**config.mk**
```make
export PLATFORM = ihp-sg13g2
export DESIGN_NAME = smc_sccb_master_fsm
export DESIGN_NICKNAME = d
export VERILOG_FILES = /design/src/rtl/smc_sccb_master_fsm.sv
export SDC_FILE = /design/constraint.sdc
export NUM_CORES = 1
export LEC_CHECK = 0
export ABC_AREA = 1
export BUFFER_PORTS_ARGS = -buffer_cell sg13g2_buf_2
export CAP_MARGIN = 25
export CORE_UTILIZATION = 56
export CTS_CLUSTER_DIAMETER = 150
export CTS_CLUSTER_SIZE = 7
export DETAILED_ROUTE_END_ITERATION = 10
export HOLD_SLACK_MARGIN = 0.15
export PLACE_DENSITY = 0.88
export SKIP_CTS_REPAIR_TIMING = 1
export SLEW_MARGIN = 20
export SYNTH_ARGS = -nofsm -noshare
export SYNTH_HDL_FRONTEND = slang
export SYNTH_SLANG_ARGS = --single-unit
```
**constraint.sdc**
```tcl
create_clock -name clk -period 3.95 [get_ports clk]
set_clock_uncertainty 0.05 [all_clocks]
set_input_delay 0.395 -clock clk [delete_from_list [all_inputs] [get_ports clk]]
set_output_delay 0.395 -clock clk [all_outputs]
set_load 0.005 [all_outputs]
```
**src/rtl/smc_sccb_master_fsm.sv**
```systemverilog
// SCCB master transaction sequencer: runs one 3-phase write or 2+2-phase read
// per request, paced by the SIO_C timing generator's tick/toggle pulses.
module smc_sccb_master_fsm #(
    parameter int unsigned DATA_W = 8,
    parameter int unsigned ID_W   = 7
) (
    input  logic              clk,
    input  logic              rst,
    input  logic              req_valid_i,
    output logic              req_ready_o,
    input  logic              req_rw_i,
    input  logic [ID_W-1:0]   req_id_i,
    input  logic [DATA_W-1:0] req_addr_i,
    input  logic [DATA_W-1:0] req_wdata_i,
    output logic              rsp_valid_o,
    output logic [DATA_W-1:0] rsp_rdata_o,
    output logic              busy_o,
    output logic              cntr_en_o,
    input  logic              tick_en_i,
    input  logic              sio_c_tgl_en_i,
    output logic              sio_c_o,
    output logic              sio_d_o,
    output logic              sio_d_oe_o,
    input  logic              sio_d_i
);

    localparam int unsigned IDX_W = $clog2(DATA_W);

    typedef enum logic [2:0] {
        S_IDLE,
        S_START,
        S_BIT,
        S_STOP,
        S_DONE
    } state_t;

    state_t            state_q, state_d;
    logic              half_q, half_d;
    logic [3:0]        bit_cnt_q, bit_cnt_d;
    logic [1:0]        phase_q, phase_d;
    logic              seg_q, seg_d;
    logic              rw_q, rw_d;
    logic [ID_W-1:0]   id_q, id_d;
    logic [DATA_W-1:0] addr_q, addr_d;
    logic [DATA_W-1:0] wdata_q, wdata_d;
    logic [DATA_W-1:0] shift_q, shift_d;
    logic [DATA_W-1:0] rdata_q, rdata_d;
    logic              sio_c_q, sio_c_d;
    logic              sio_d_q, sio_d_d;
    logic              oe_q, oe_d;
    logic              cntr_en_q, cntr_en_d;
    logic              busy_q, busy_d;
    logic              ready_q, ready_d;
    logic              rsp_valid_q, rsp_valid_d;

    logic              is_rdata;
    logic              last_phase;
    logic              last_bit;
    logic [DATA_W-1:0] cur_byte;
    logic [IDX_W-1:0]  bit_idx;

    // Segment 0 carries ID(w)/ADDR[/WDATA]; segment 1 (reads only) carries ID(r)/RDATA.
    always_comb begin
        is_rdata = seg_q && (phase_q == 2'd1);
        if (seg_q || rw_q) begin
            last_phase = (phase_q == 2'd1);
        end else begin
            last_phase = (phase_q == 2'd2);
        end
        last_bit = (bit_cnt_q == 4'(DATA_W));
        bit_idx  = IDX_W'(DATA_W - 1) - bit_cnt_q[IDX_W-1:0];
        case ({seg_q, phase_q})
            3'b000:  cur_byte = {id_q, 1'b0};
            3'b001:  cur_byte = addr_q;
            3'b010:  cur_byte = wdata_q;
            3'b100:  cur_byte = {id_q, 1'b1};
            default: cur_byte = '0;
        endcase
    end

    always_comb begin
        state_d     = state_q;
        half_d      = half_q;
        bit_cnt_d   = bit_cnt_q;
        phase_d     = phase_q;
        seg_d       = seg_q;
        rw_d        = rw_q;
        id_d        = id_q;
        addr_d      = addr_q;
        wdata_d     = wdata_q;
        shift_d     = shift_q;
        rdata_d     = rdata_q;
        sio_c_d     = sio_c_q;
        sio_d_d     = sio_d_q;
        oe_d        = oe_q;
        cntr_en_d   = cntr_en_q;
        busy_d      = busy_q;
        ready_d     = ready_q;
        rsp_valid_d = 1'b0;

        // Tick actions never change state/half, so a coincident toggle below
        // sees the same state and both apply in one cycle.
        case (state_q)
            S_IDLE: begin
                if (req_valid_i && ready_q) begin
                    rw_d      = req_rw_i;
                    id_d      = req_id_i;
                    addr_d    = req_addr_i;
                    wdata_d   = req_wdata_i;
                    state_d   = S_START;
                    half_d    = 1'b0;
                    bit_cnt_d = '0;
                    phase_d   = '0;
                    seg_d     = 1'b0;
                    cntr_en_d = 1'b1;
                    busy_d    = 1'b1;
                    ready_d   = 1'b0;
                end
            end

            S_START: begin
                if (tick_en_i) begin
                    sio_d_d = 1'b0;
                end
                if (sio_c_tgl_en_i) begin
                    sio_c_d   = 1'b0;
                    state_d   = S_BIT;
                    half_d    = 1'b0;
                    bit_cnt_d = '0;
                end
            end

            S_BIT: begin
                if (tick_en_i) begin
                    if (!half_q) begin
                        if (is_rdata) begin
                            oe_d = last_bit;
                            if (last_bit) begin
                                sio_d_d = 1'b1;
                            end
                        end else if (last_bit) begin
                            oe_d = 1'b0;
                        end else begin
                            oe_d    = 1'b1;
                            sio_d_d = cur_byte[bit_idx];
                        end
                    end else if (is_rdata && !last_bit) begin
                        shift_d = {shift_q[DATA_W-2:0], sio_d_i};
                    end
                end
                if (sio_c_tgl_en_i) begin
                    if (!half_q) begin
                        sio_c_d = 1'b1;
                        half_d  = 1'b1;
                    end else begin
                        sio_c_d = 1'b0;
                        half_d  = 1'b0;
                        if (last_bit) begin
                            bit_cnt_d = '0;
                            if (last_phase) begin
                                state_d = S_STOP;
                            end else begin
                                phase_d = phase_q + 2'd1;
                            end
                        end else begin
                            bit_cnt_d = bit_cnt_q + 4'd1;
                        end
                    end
                end
            end

            S_STOP: begin
                if (tick_en_i) begin
                    if (!half_q) begin
                        oe_d    = 1'b1;
                        sio_d_d = 1'b0;
                    end else begin
                        sio_d_d = 1'b1;
                    end
                end
                if (sio_c_tgl_en_i) begin
                    if (!half_q) begin
                        sio_c_d = 1'b1;
                        half_d  = 1'b1;
                    end else begin
                        half_d = 1'b0;
                        if (rw_q && !seg_q) begin
                            state_d   = S_START;
                            seg_d     = 1'b1;
                            phase_d   = '0;
                            bit_cnt_d = '0;
                        end else begin
                            state_d     = S_DONE;
                            cntr_en_d   = 1'b0;
                            rsp_valid_d = 1'b1;
                            if (rw_q) begin
                                rdata_d = shift_q;
                            end
                        end
                    end
                end
            end

            S_DONE: begin
                state_d = S_IDLE;
                busy_d  = 1'b0;
                ready_d = 1'b1;
            end

            default: begin
                state_d = S_IDLE;
            end
        endcase
    end

    always_ff @(posedge clk) begin
        if (rst) begin
            state_q     <= S_IDLE;
            half_q      <= 1'b0;
            bit_cnt_q   <= '0;
            phase_q     <= '0;
            seg_q       <= 1'b0;
            rw_q        <= 1'b0;
            id_q        <= '0;
            addr_q      <= '0;
            wdata_q     <= '0;
            shift_q     <= '0;
            rdata_q     <= '0;
            sio_c_q     <= 1'b1;
            sio_d_q     <= 1'b1;
            oe_q        <= 1'b1;
            cntr_en_q   <= 1'b0;
            busy_q      <= 1'b0;
            ready_q     <= 1'b1;
            rsp_valid_q <= 1'b0;
        end else begin
            state_q     <= state_d;
            half_q      <= half_d;
            bit_cnt_q   <= bit_cnt_d;
            phase_q     <= phase_d;
            seg_q       <= seg_d;
            rw_q        <= rw_d;
            id_q        <= id_d;
            addr_q      <= addr_d;
            wdata_q     <= wdata_d;
            shift_q     <= shift_d;
            rdata_q     <= rdata_d;
            sio_c_q     <= sio_c_d;
            sio_d_q     <= sio_d_d;
            oe_q        <= oe_d;
            cntr_en_q   <= cntr_en_d;
            busy_q      <= busy_d;
            ready_q     <= ready_d;
            rsp_valid_q <= rsp_valid_d;
        end
    end

    assign req_ready_o = ready_q;
    assign rsp_valid_o = rsp_valid_q;
    assign rsp_rdata_o = rdata_q;
    assign busy_o      = busy_q;
    assign cntr_en_o   = cntr_en_q;
    assign sio_c_o     = sio_c_q;
    assign sio_d_o     = sio_d_q;
    assign sio_d_oe_o  = oe_q;

endmodule

```
==> flow_summary.json, run 1 <==
{
  "status": "finished with violations",
  "violations": "max-fanout violations",
  "critPathCaptureType": "flop",
  "grt_use_metal4_pct": 0,
  "max_freq_mhz": 625,
  "area_growth_syn_to_layout_pct": 23.8,
  "min_path_type": "primary input to flop",
  "worst-setup-path-type": "flop to flop",
  "power.switching_uw": 444,
  "ys_seq_area_share_pct": 52.5,
  "wl_per_cell_um": 19.7,
  "overflow": 0,
  "ctsHtreeMaxLevel": 4,
  "cts_made_buffers": 17,
  "cts_buffer_depth": 2,
  "hold_viol": 0,
  "drv_fanout": 1,
  "tap_cells": 0,
  "dr.pass1.iters": 4,
  "cp_max_fo": 8,
  "worstPathArrival_ns": 1.75,
  "avgSynthCellArea_um2": 14.6,
  "cts_tree": "done",
  "use_metal3_pct": 12.1,
  "ios": 45,
  "final_core_util_pct": 72.4,
  "grt_max_degree": 17,
  "coreArea_um2": 9250,
  "detail-route-antenna-nets": 0,
  "power_leakage_nw": 197,
  "grt_pass1_vias": 2664,
  "diodes": 0,
  "seq_area_um2": 2840,
  "cts_root_buf": "buf_4",
  "place_congestion": 0.487,
  "route.detailed.drc": 0,
  "start_kind": "flop",
  "p_seq_share_pct": 54.7,
  "p_comb_share_pct": 19.1,
  "cpPeakStageDelay_ns": 0.29,
  "cp_cell_sequence": "inv_8, nand3_1, o21ai_1, nor2b_2, nand2_2, inv_2, nand3_1, buf_1, o21ai_1, a21oi_1",
  "num-nets-final": 528,
  "multi_input_area_um2": 2040,
  "synth_cell_type_count": 28,
  "grtUsageTotal_pct": 8.06,
  "drive_gt1_share_pct": 15.7,
  "clock_latency_ns": 0.33,
  "p_per_area_nw_per_um2": 272,
  "die-height_um": 133,
  "drv_cap": 0,
  "finalCritPeriodShare_pct": 40.5,
  "rsz0062_at_grt": "false",
  "fin_tns_setup_ns": 0,
  "nFillCells": 433,
  "synth_seq_cells": 58,
  "relSlewSlack_pct": 84.8,
  "viasPerCell": 5.44,
  "finalPower_mw": 1.82,
  "stdcell_count": 502,
  "grt_pass1_wl_um": 16100,
  "antenna_found_initial": 0,
  "place_inst": 476,
  "rows": 25,
  "syn-cell-area_um2": 5410,
  "clk_pin_slew_ns": 0.03,
  "cp.required_ns": 4.10,
  "port_buffers": 44,
  "clock-sinks": 58,
  "max-vdd-ir-drop_uv": 3310,
  "setup_viol": 0,
  "use_metal2_pct": 21.3,
  "initialDrtViolationCount": 209,
  "dpl.hpwl_um": 7520,
  "cp_slowest_cell": "dfrbpq_1",
  "final_cell_mix": "inv_1 (64), a21oi_1 (61), dfrbpq_1 (58), tiehi (58), o21ai_1 (55)",
  "final_common_cell": "inv_1",
  "final_max_slew_viol_count": 0,
  "worst_pin_slew_ns": 0.381,
  "fin_ws_ns": 2.35,
  "p_int_mw": 1.38,
  "synth_cells": 371,
  "die_area_um2": 17800,
  "clkPwrFrac_pct": 26.2,
  "die_w_um": 133,
  "dp_worst_setup_slack_ns": 2.32,
  "fin_crit_ns": 1.60,
  "vias": 2733,
  "start_util_pct": 58.5,
  "ys.warnings.count": 1,
  "sw_frac_of_total_pct": 24.4,
  "finalWirelength_um": 9880,
  "top_usage_layer": "Metal2"
}
==> worst paths after layout <==
kind | startpoint | end | slack, ns | depth (start not counted)
max reg2reg | seg_q | rsp_rdata_o[4] | 2.35 | 10
min reg2reg | rsp_rdata_o[2] | rsp_rdata_o[2] | 0.24 | 2
min | req_addr_i[4] | addr_q[4] | 0.18 | 3
max | seg_q | rsp_rdata_o[4] | 2.35 | 10
==> critical path: cells and delay by family (launching register included) <==
kind,cells,cell delay (ns)
buffers and inverters,3,0.28
DFF,1,0.29
AOI/OAI and AO/OA,3,0.37
and+or+nand+nor,4,0.48
==> state kept, by name, indices dropped and copies added, names as in the netlist, 2 cells and up <==
signal,flops
addr_q,8
rsp_rdata_o,8
shift_q,8
wdata_q,8
id_q,7
bit_cnt_q,4
state_q,3
phase_q,2
==> metrics by stage <==
| stage | instance area [µm²] | hold WS [ns] |
|---|---|---|
| floorplan | 5820 | 0.216 |
| global placement | 6220 | 0.226 |
| detailed placement | 6220 | 0.227 |
| CTS | 6650 | 0.166 |
| global route | 6700 | 0.150 |
| finish | 6700 | 0.179 |
==> power by group through the flow <==
| stage | clock [mW] | combinational, mW | sequential (mW) |
|---|---|---|---|
| finish | 0.478 | 0.348 | 0.995 |
| global route | 0.515 | 0.394 | 1.01 |
| CTS | 0.486 | 0.344 | 0.996 |
| detailed placement | 0 | 0.341 | 1.00 |
| global placement | 0 | 0.326 | 0.998 |
| floorplan | 0 | 0.252 | 0.988 |
==> synthesized netlist by cell type <==
master	count	share of area (%)
a21oi_2	1	0.27
inv_4	3	0.60
nor2b_1	4	0.67
nor2_1	17	2.3
nand2b_1	2	0.34
inv_2	3	0.40
buf_1	10	1.3
nand2_2	2	0.40
nor3_2	3	0.91
a21oi_1	61	10
and3_1	1	0.23
xor2_1	1	0.27
nand3_1	17	2.9
nand4_1	2	0.40
o21ai_1	55	9.2
nor3_1	6	1.0
nor2_2	4	0.80
inv_1	58	5.8
and2_1	2	0.34
buf_4	1	0.27
buf_8	1	0.44
a22oi_1	1	0.20
tiehi	1	0.13
buf_2	3	0.50
nor2b_2	1	0.23
nand2_1	52	7.0
dfrbpq_1	58	53
inv_8	1	0.34
==> metal layers <==
metal	wire (µm)	vias up
Metal1	-	1449
Metal5	0	-
Metal2	5310	1194
Metal4	443	0
Metal3	4130	90
==> layout make-up <==
class                           instances  area share, %
Inverter                               65           5.80
Multi-Input combinational cell        232           30.4
Sequential cell                        58           42.4
Tie cell                               58           6.29
Timing Repair Buffer                   66           8.75
Clock inverter                          6          0.488
Clock buffer                           17           5.85
==> kinds of logic after synthesis <==
logic type / after synthesis / share of synthesized area [%]
other cells: 1 / 0.134
buf+inv: 80 / 9.73
compound gates: 118 / 19.9
simple gates: 113 / 17.4
flops: 58 / 52.5
xor+xnor: 1 / 0.268
Note: power is estimated with default switching activity, not from simulation.
==> run 2, diff against run 1 <==
--- a/config.mk
+++ b/config.mk
@@ -8,12 +8,12 @@
 export ABC_AREA = 1
 export BUFFER_PORTS_ARGS = -buffer_cell sg13g2_buf_2
 export CAP_MARGIN = 25
-export CORE_UTILIZATION = 56
+export CORE_UTILIZATION = 52
 export CTS_CLUSTER_DIAMETER = 150
 export CTS_CLUSTER_SIZE = 7
 export DETAILED_ROUTE_END_ITERATION = 10
 export HOLD_SLACK_MARGIN = 0.15
-export PLACE_DENSITY = 0.88
+export PLACE_DENSITY = 0.86
 export SKIP_CTS_REPAIR_TIMING = 1
 export SLEW_MARGIN = 20
 export SYNTH_ARGS = -nofsm -noshare
==> constraint.sdc (replaced) <==
create_clock -name clk -period 1.3 [get_ports clk]
set_clock_uncertainty 0.05 [all_clocks]
set_input_delay 0.13 -clock clk [delete_from_list [all_inputs] [get_ports clk]]
set_output_delay 0.13 -clock clk [all_outputs]
set_load 0.005 [all_outputs]
==> run 2 against run 1 <==
  * The flow finishes with violations (max-fanout violations, negative setup slack)
  * Flip-flop and latch count unchanged
  * Setup slack worse by 2.4 ns
  * Cell count up 17%
  * Combinational power rose to 4.3 times the previous value
  * Hold slack better by 0.021 ns
  * Clock-buffer cell count unchanged
  * Critical path type unchanged
==> flow_summary.json, run 2 (synthesis results as in run 1) <==
{
  "crit_start": "state_q[2]",
  "r2r_start": "state_q[2]",
  "dpl.hpwl_um": 8250,
  "metal3_length_um": 4420,
  "final_max_slew_viol_count": 0,
  "fin_ws_ns": -0.0593,
  "start_kind": "flop",
  "worst_pin_slew_ns": 0.191,
  "coreArea_um2": 9950,
  "wl_per_cell_um": 20.0,
  "port_buffers": 44,
  "grt_max_degree": 17,
  "grt_pass1_vias": 2944,
  "violations": "max-fanout violations, negative setup slack",
  "overflow": 0,
  "finalCritPeriodShare_pct": 105,
  "reg2reg_depth": 12,
  "status": "finished with violations",
  "cts_made_buffers": 17,
  "initialDrtViolationCount": 245,
  "rows": 26,
  "diodes": 0,
  "drv_fanout": 1,
  "r2r-end": "rsp_rdata_o[1]",
  "die_area_um2": 18800,
  "die-height_um": 137,
  "route.detailed.drc": 0,
  "metal4_length_um": 711,
  "whs_ns": 0.200,
  "tap_cells": 0,
  "grtUsageTotal_pct": 8.13,
  "drv_cap": 0,
  "max-vdd-ir-drop_uv": 6520,
  "drive_gt1_share_pct": 19.5,
  "num-nets-final": 615,
  "antenna_found_initial": 0,
  "final_cell_mix": "inv_1 (61), a21oi_1 (60), buf_1 (59)",
  "ctsHtreeMaxLevel": 4,
  "max_freq_mhz": 736,
  "power_leakage_nw": 195,
  "r2r_slack_ns": -0.06,
  "cts_tree": "done",
  "setup_viol": 9,
  "fin_tns_setup_ns": -0.358,
  "wl_metal2_um": 6660,
  "dr.max_layer_used": "Metal5",
  "final_common_cell": "inv_1",
  "rsz0062_at_grt": "true",
  "cp_max_fo": 5,
  "critPathCaptureType": "flop",
  "grt_pass1_wl_um": 17500,
  "cts_root_buf": "buf_4",
  "start_util_pct": 54.4,
  "cp.required_ns": 1.46,
  "hold_viol": 0,
  "critPathCapture": "rsp_rdata_o[1]",
  "fin_crit_ns": 1.36,
  "dr.pass1.iters": 4,
  "worst-setup-path-type": "flop to flop",
  "ios": 45,
  "clk_pin_slew_ns": 0.03,
  "clock-sinks": 58,
  "relSlewSlack_pct": 92.4,
  "clock_latency_ns": 0.33,
  "finalWirelength_um": 11800,
  "p_per_area_nw_per_um2": 770,
  "detail-route-antenna-nets": 0,
  "worstPathArrival_ns": 1.52,
  "viasPerCell": 5.26,
  "min_path_type": "primary input to flop",
  "cts_buffer_depth": 2,
  "vias": 3098,
  "place_congestion": 0.503,
  "area_growth_syn_to_layout_pct": 42.8,
  "die_w_um": 137
}
[run 2: changes by cell type in the layout (fill, tap and decap cells not counted), sizes merged]
cell	delta
buf	+62
dlygate4sd3	+25
[run 2: metrics by stage]
| stage | cells | util (%) | total power, mW | area [µm²] | setup WS (ns) |
|---|---|---|---|---|---|
| floorplan | 428 | - | 3.77 | 5820 | 0.0116 |
| global placement | 525 | 66.6 | 4.21 | 6630 | -0.0304 |
| detailed placement | 525 | 66.6 | 4.27 | 6630 | -0.0625 |
| CTS | 548 | 70.8 | 5.75 | 7050 | -0.0866 |
| global route | 589 | 77.6 | 6.25 | 7730 | -0.148 |
| finish | 589 | 77.6 | 5.95 | 7730 | -0.0593 |
[run 2: worst max-delay path: stages, from the launching register on]
cell and delay, ns:
dfrbpq_1 0.19, inv_2 0.05, nand3_1 0.06, buf_4 0.11, o21ai_1 0.08, nor3_2 0.13
nand2_2 0.08, inv_2 0.04, nand3_1 0.08, buf_4 0.11, buf_1 0.10, o21ai_1 0.10
a21oi_1 0.05
[run 2: routing by layer]
| metal | up-vias | track usage (%) |
|---|---|---|
| Metal1 | 1633 | - |
| Metal2 | 1342 | 21.8 |
| Metal3 | 121 | 11.9 |
| Metal4 | 2 | 0.0979 |
| Metal5 | - | 0 |
[run 2: where the power goes]
| group | internal, mW | switching [mW] |
|---|---|---|
| logic | 0.634 | 0.846 |
| clock network | 0.939 | 0.525 |
| registers | 2.87 | 0.130 |
[run 2: final cells by class]
type                            count  area (µm²)
Tie cell                           58         421
Multi-Input combinational cell    232        2070
Sequential cell                    58        2850
Clock buffer                       17         392
Clock inverter                      6        32.7
Fill cell                         430        2230
Timing Repair Buffer              153        1570
Inverter                           65         394
[run 2: how the worst min path moves through the flow]
stage,from,cells past startpoint,endpoint
2_1_floorplan,req_id_i[3],2,id_q[3]
6_report,req_valid_i,6,seg_q
5_1_grt,req_valid_i,6,seg_q
4_1_cts,rst,2,seg_q
3_3_place_gp,rsp_rdata_o[0],2,rsp_rdata_o[0]
3_5_place_dp,rsp_rdata_o[0],2,rsp_rdata_o[0]
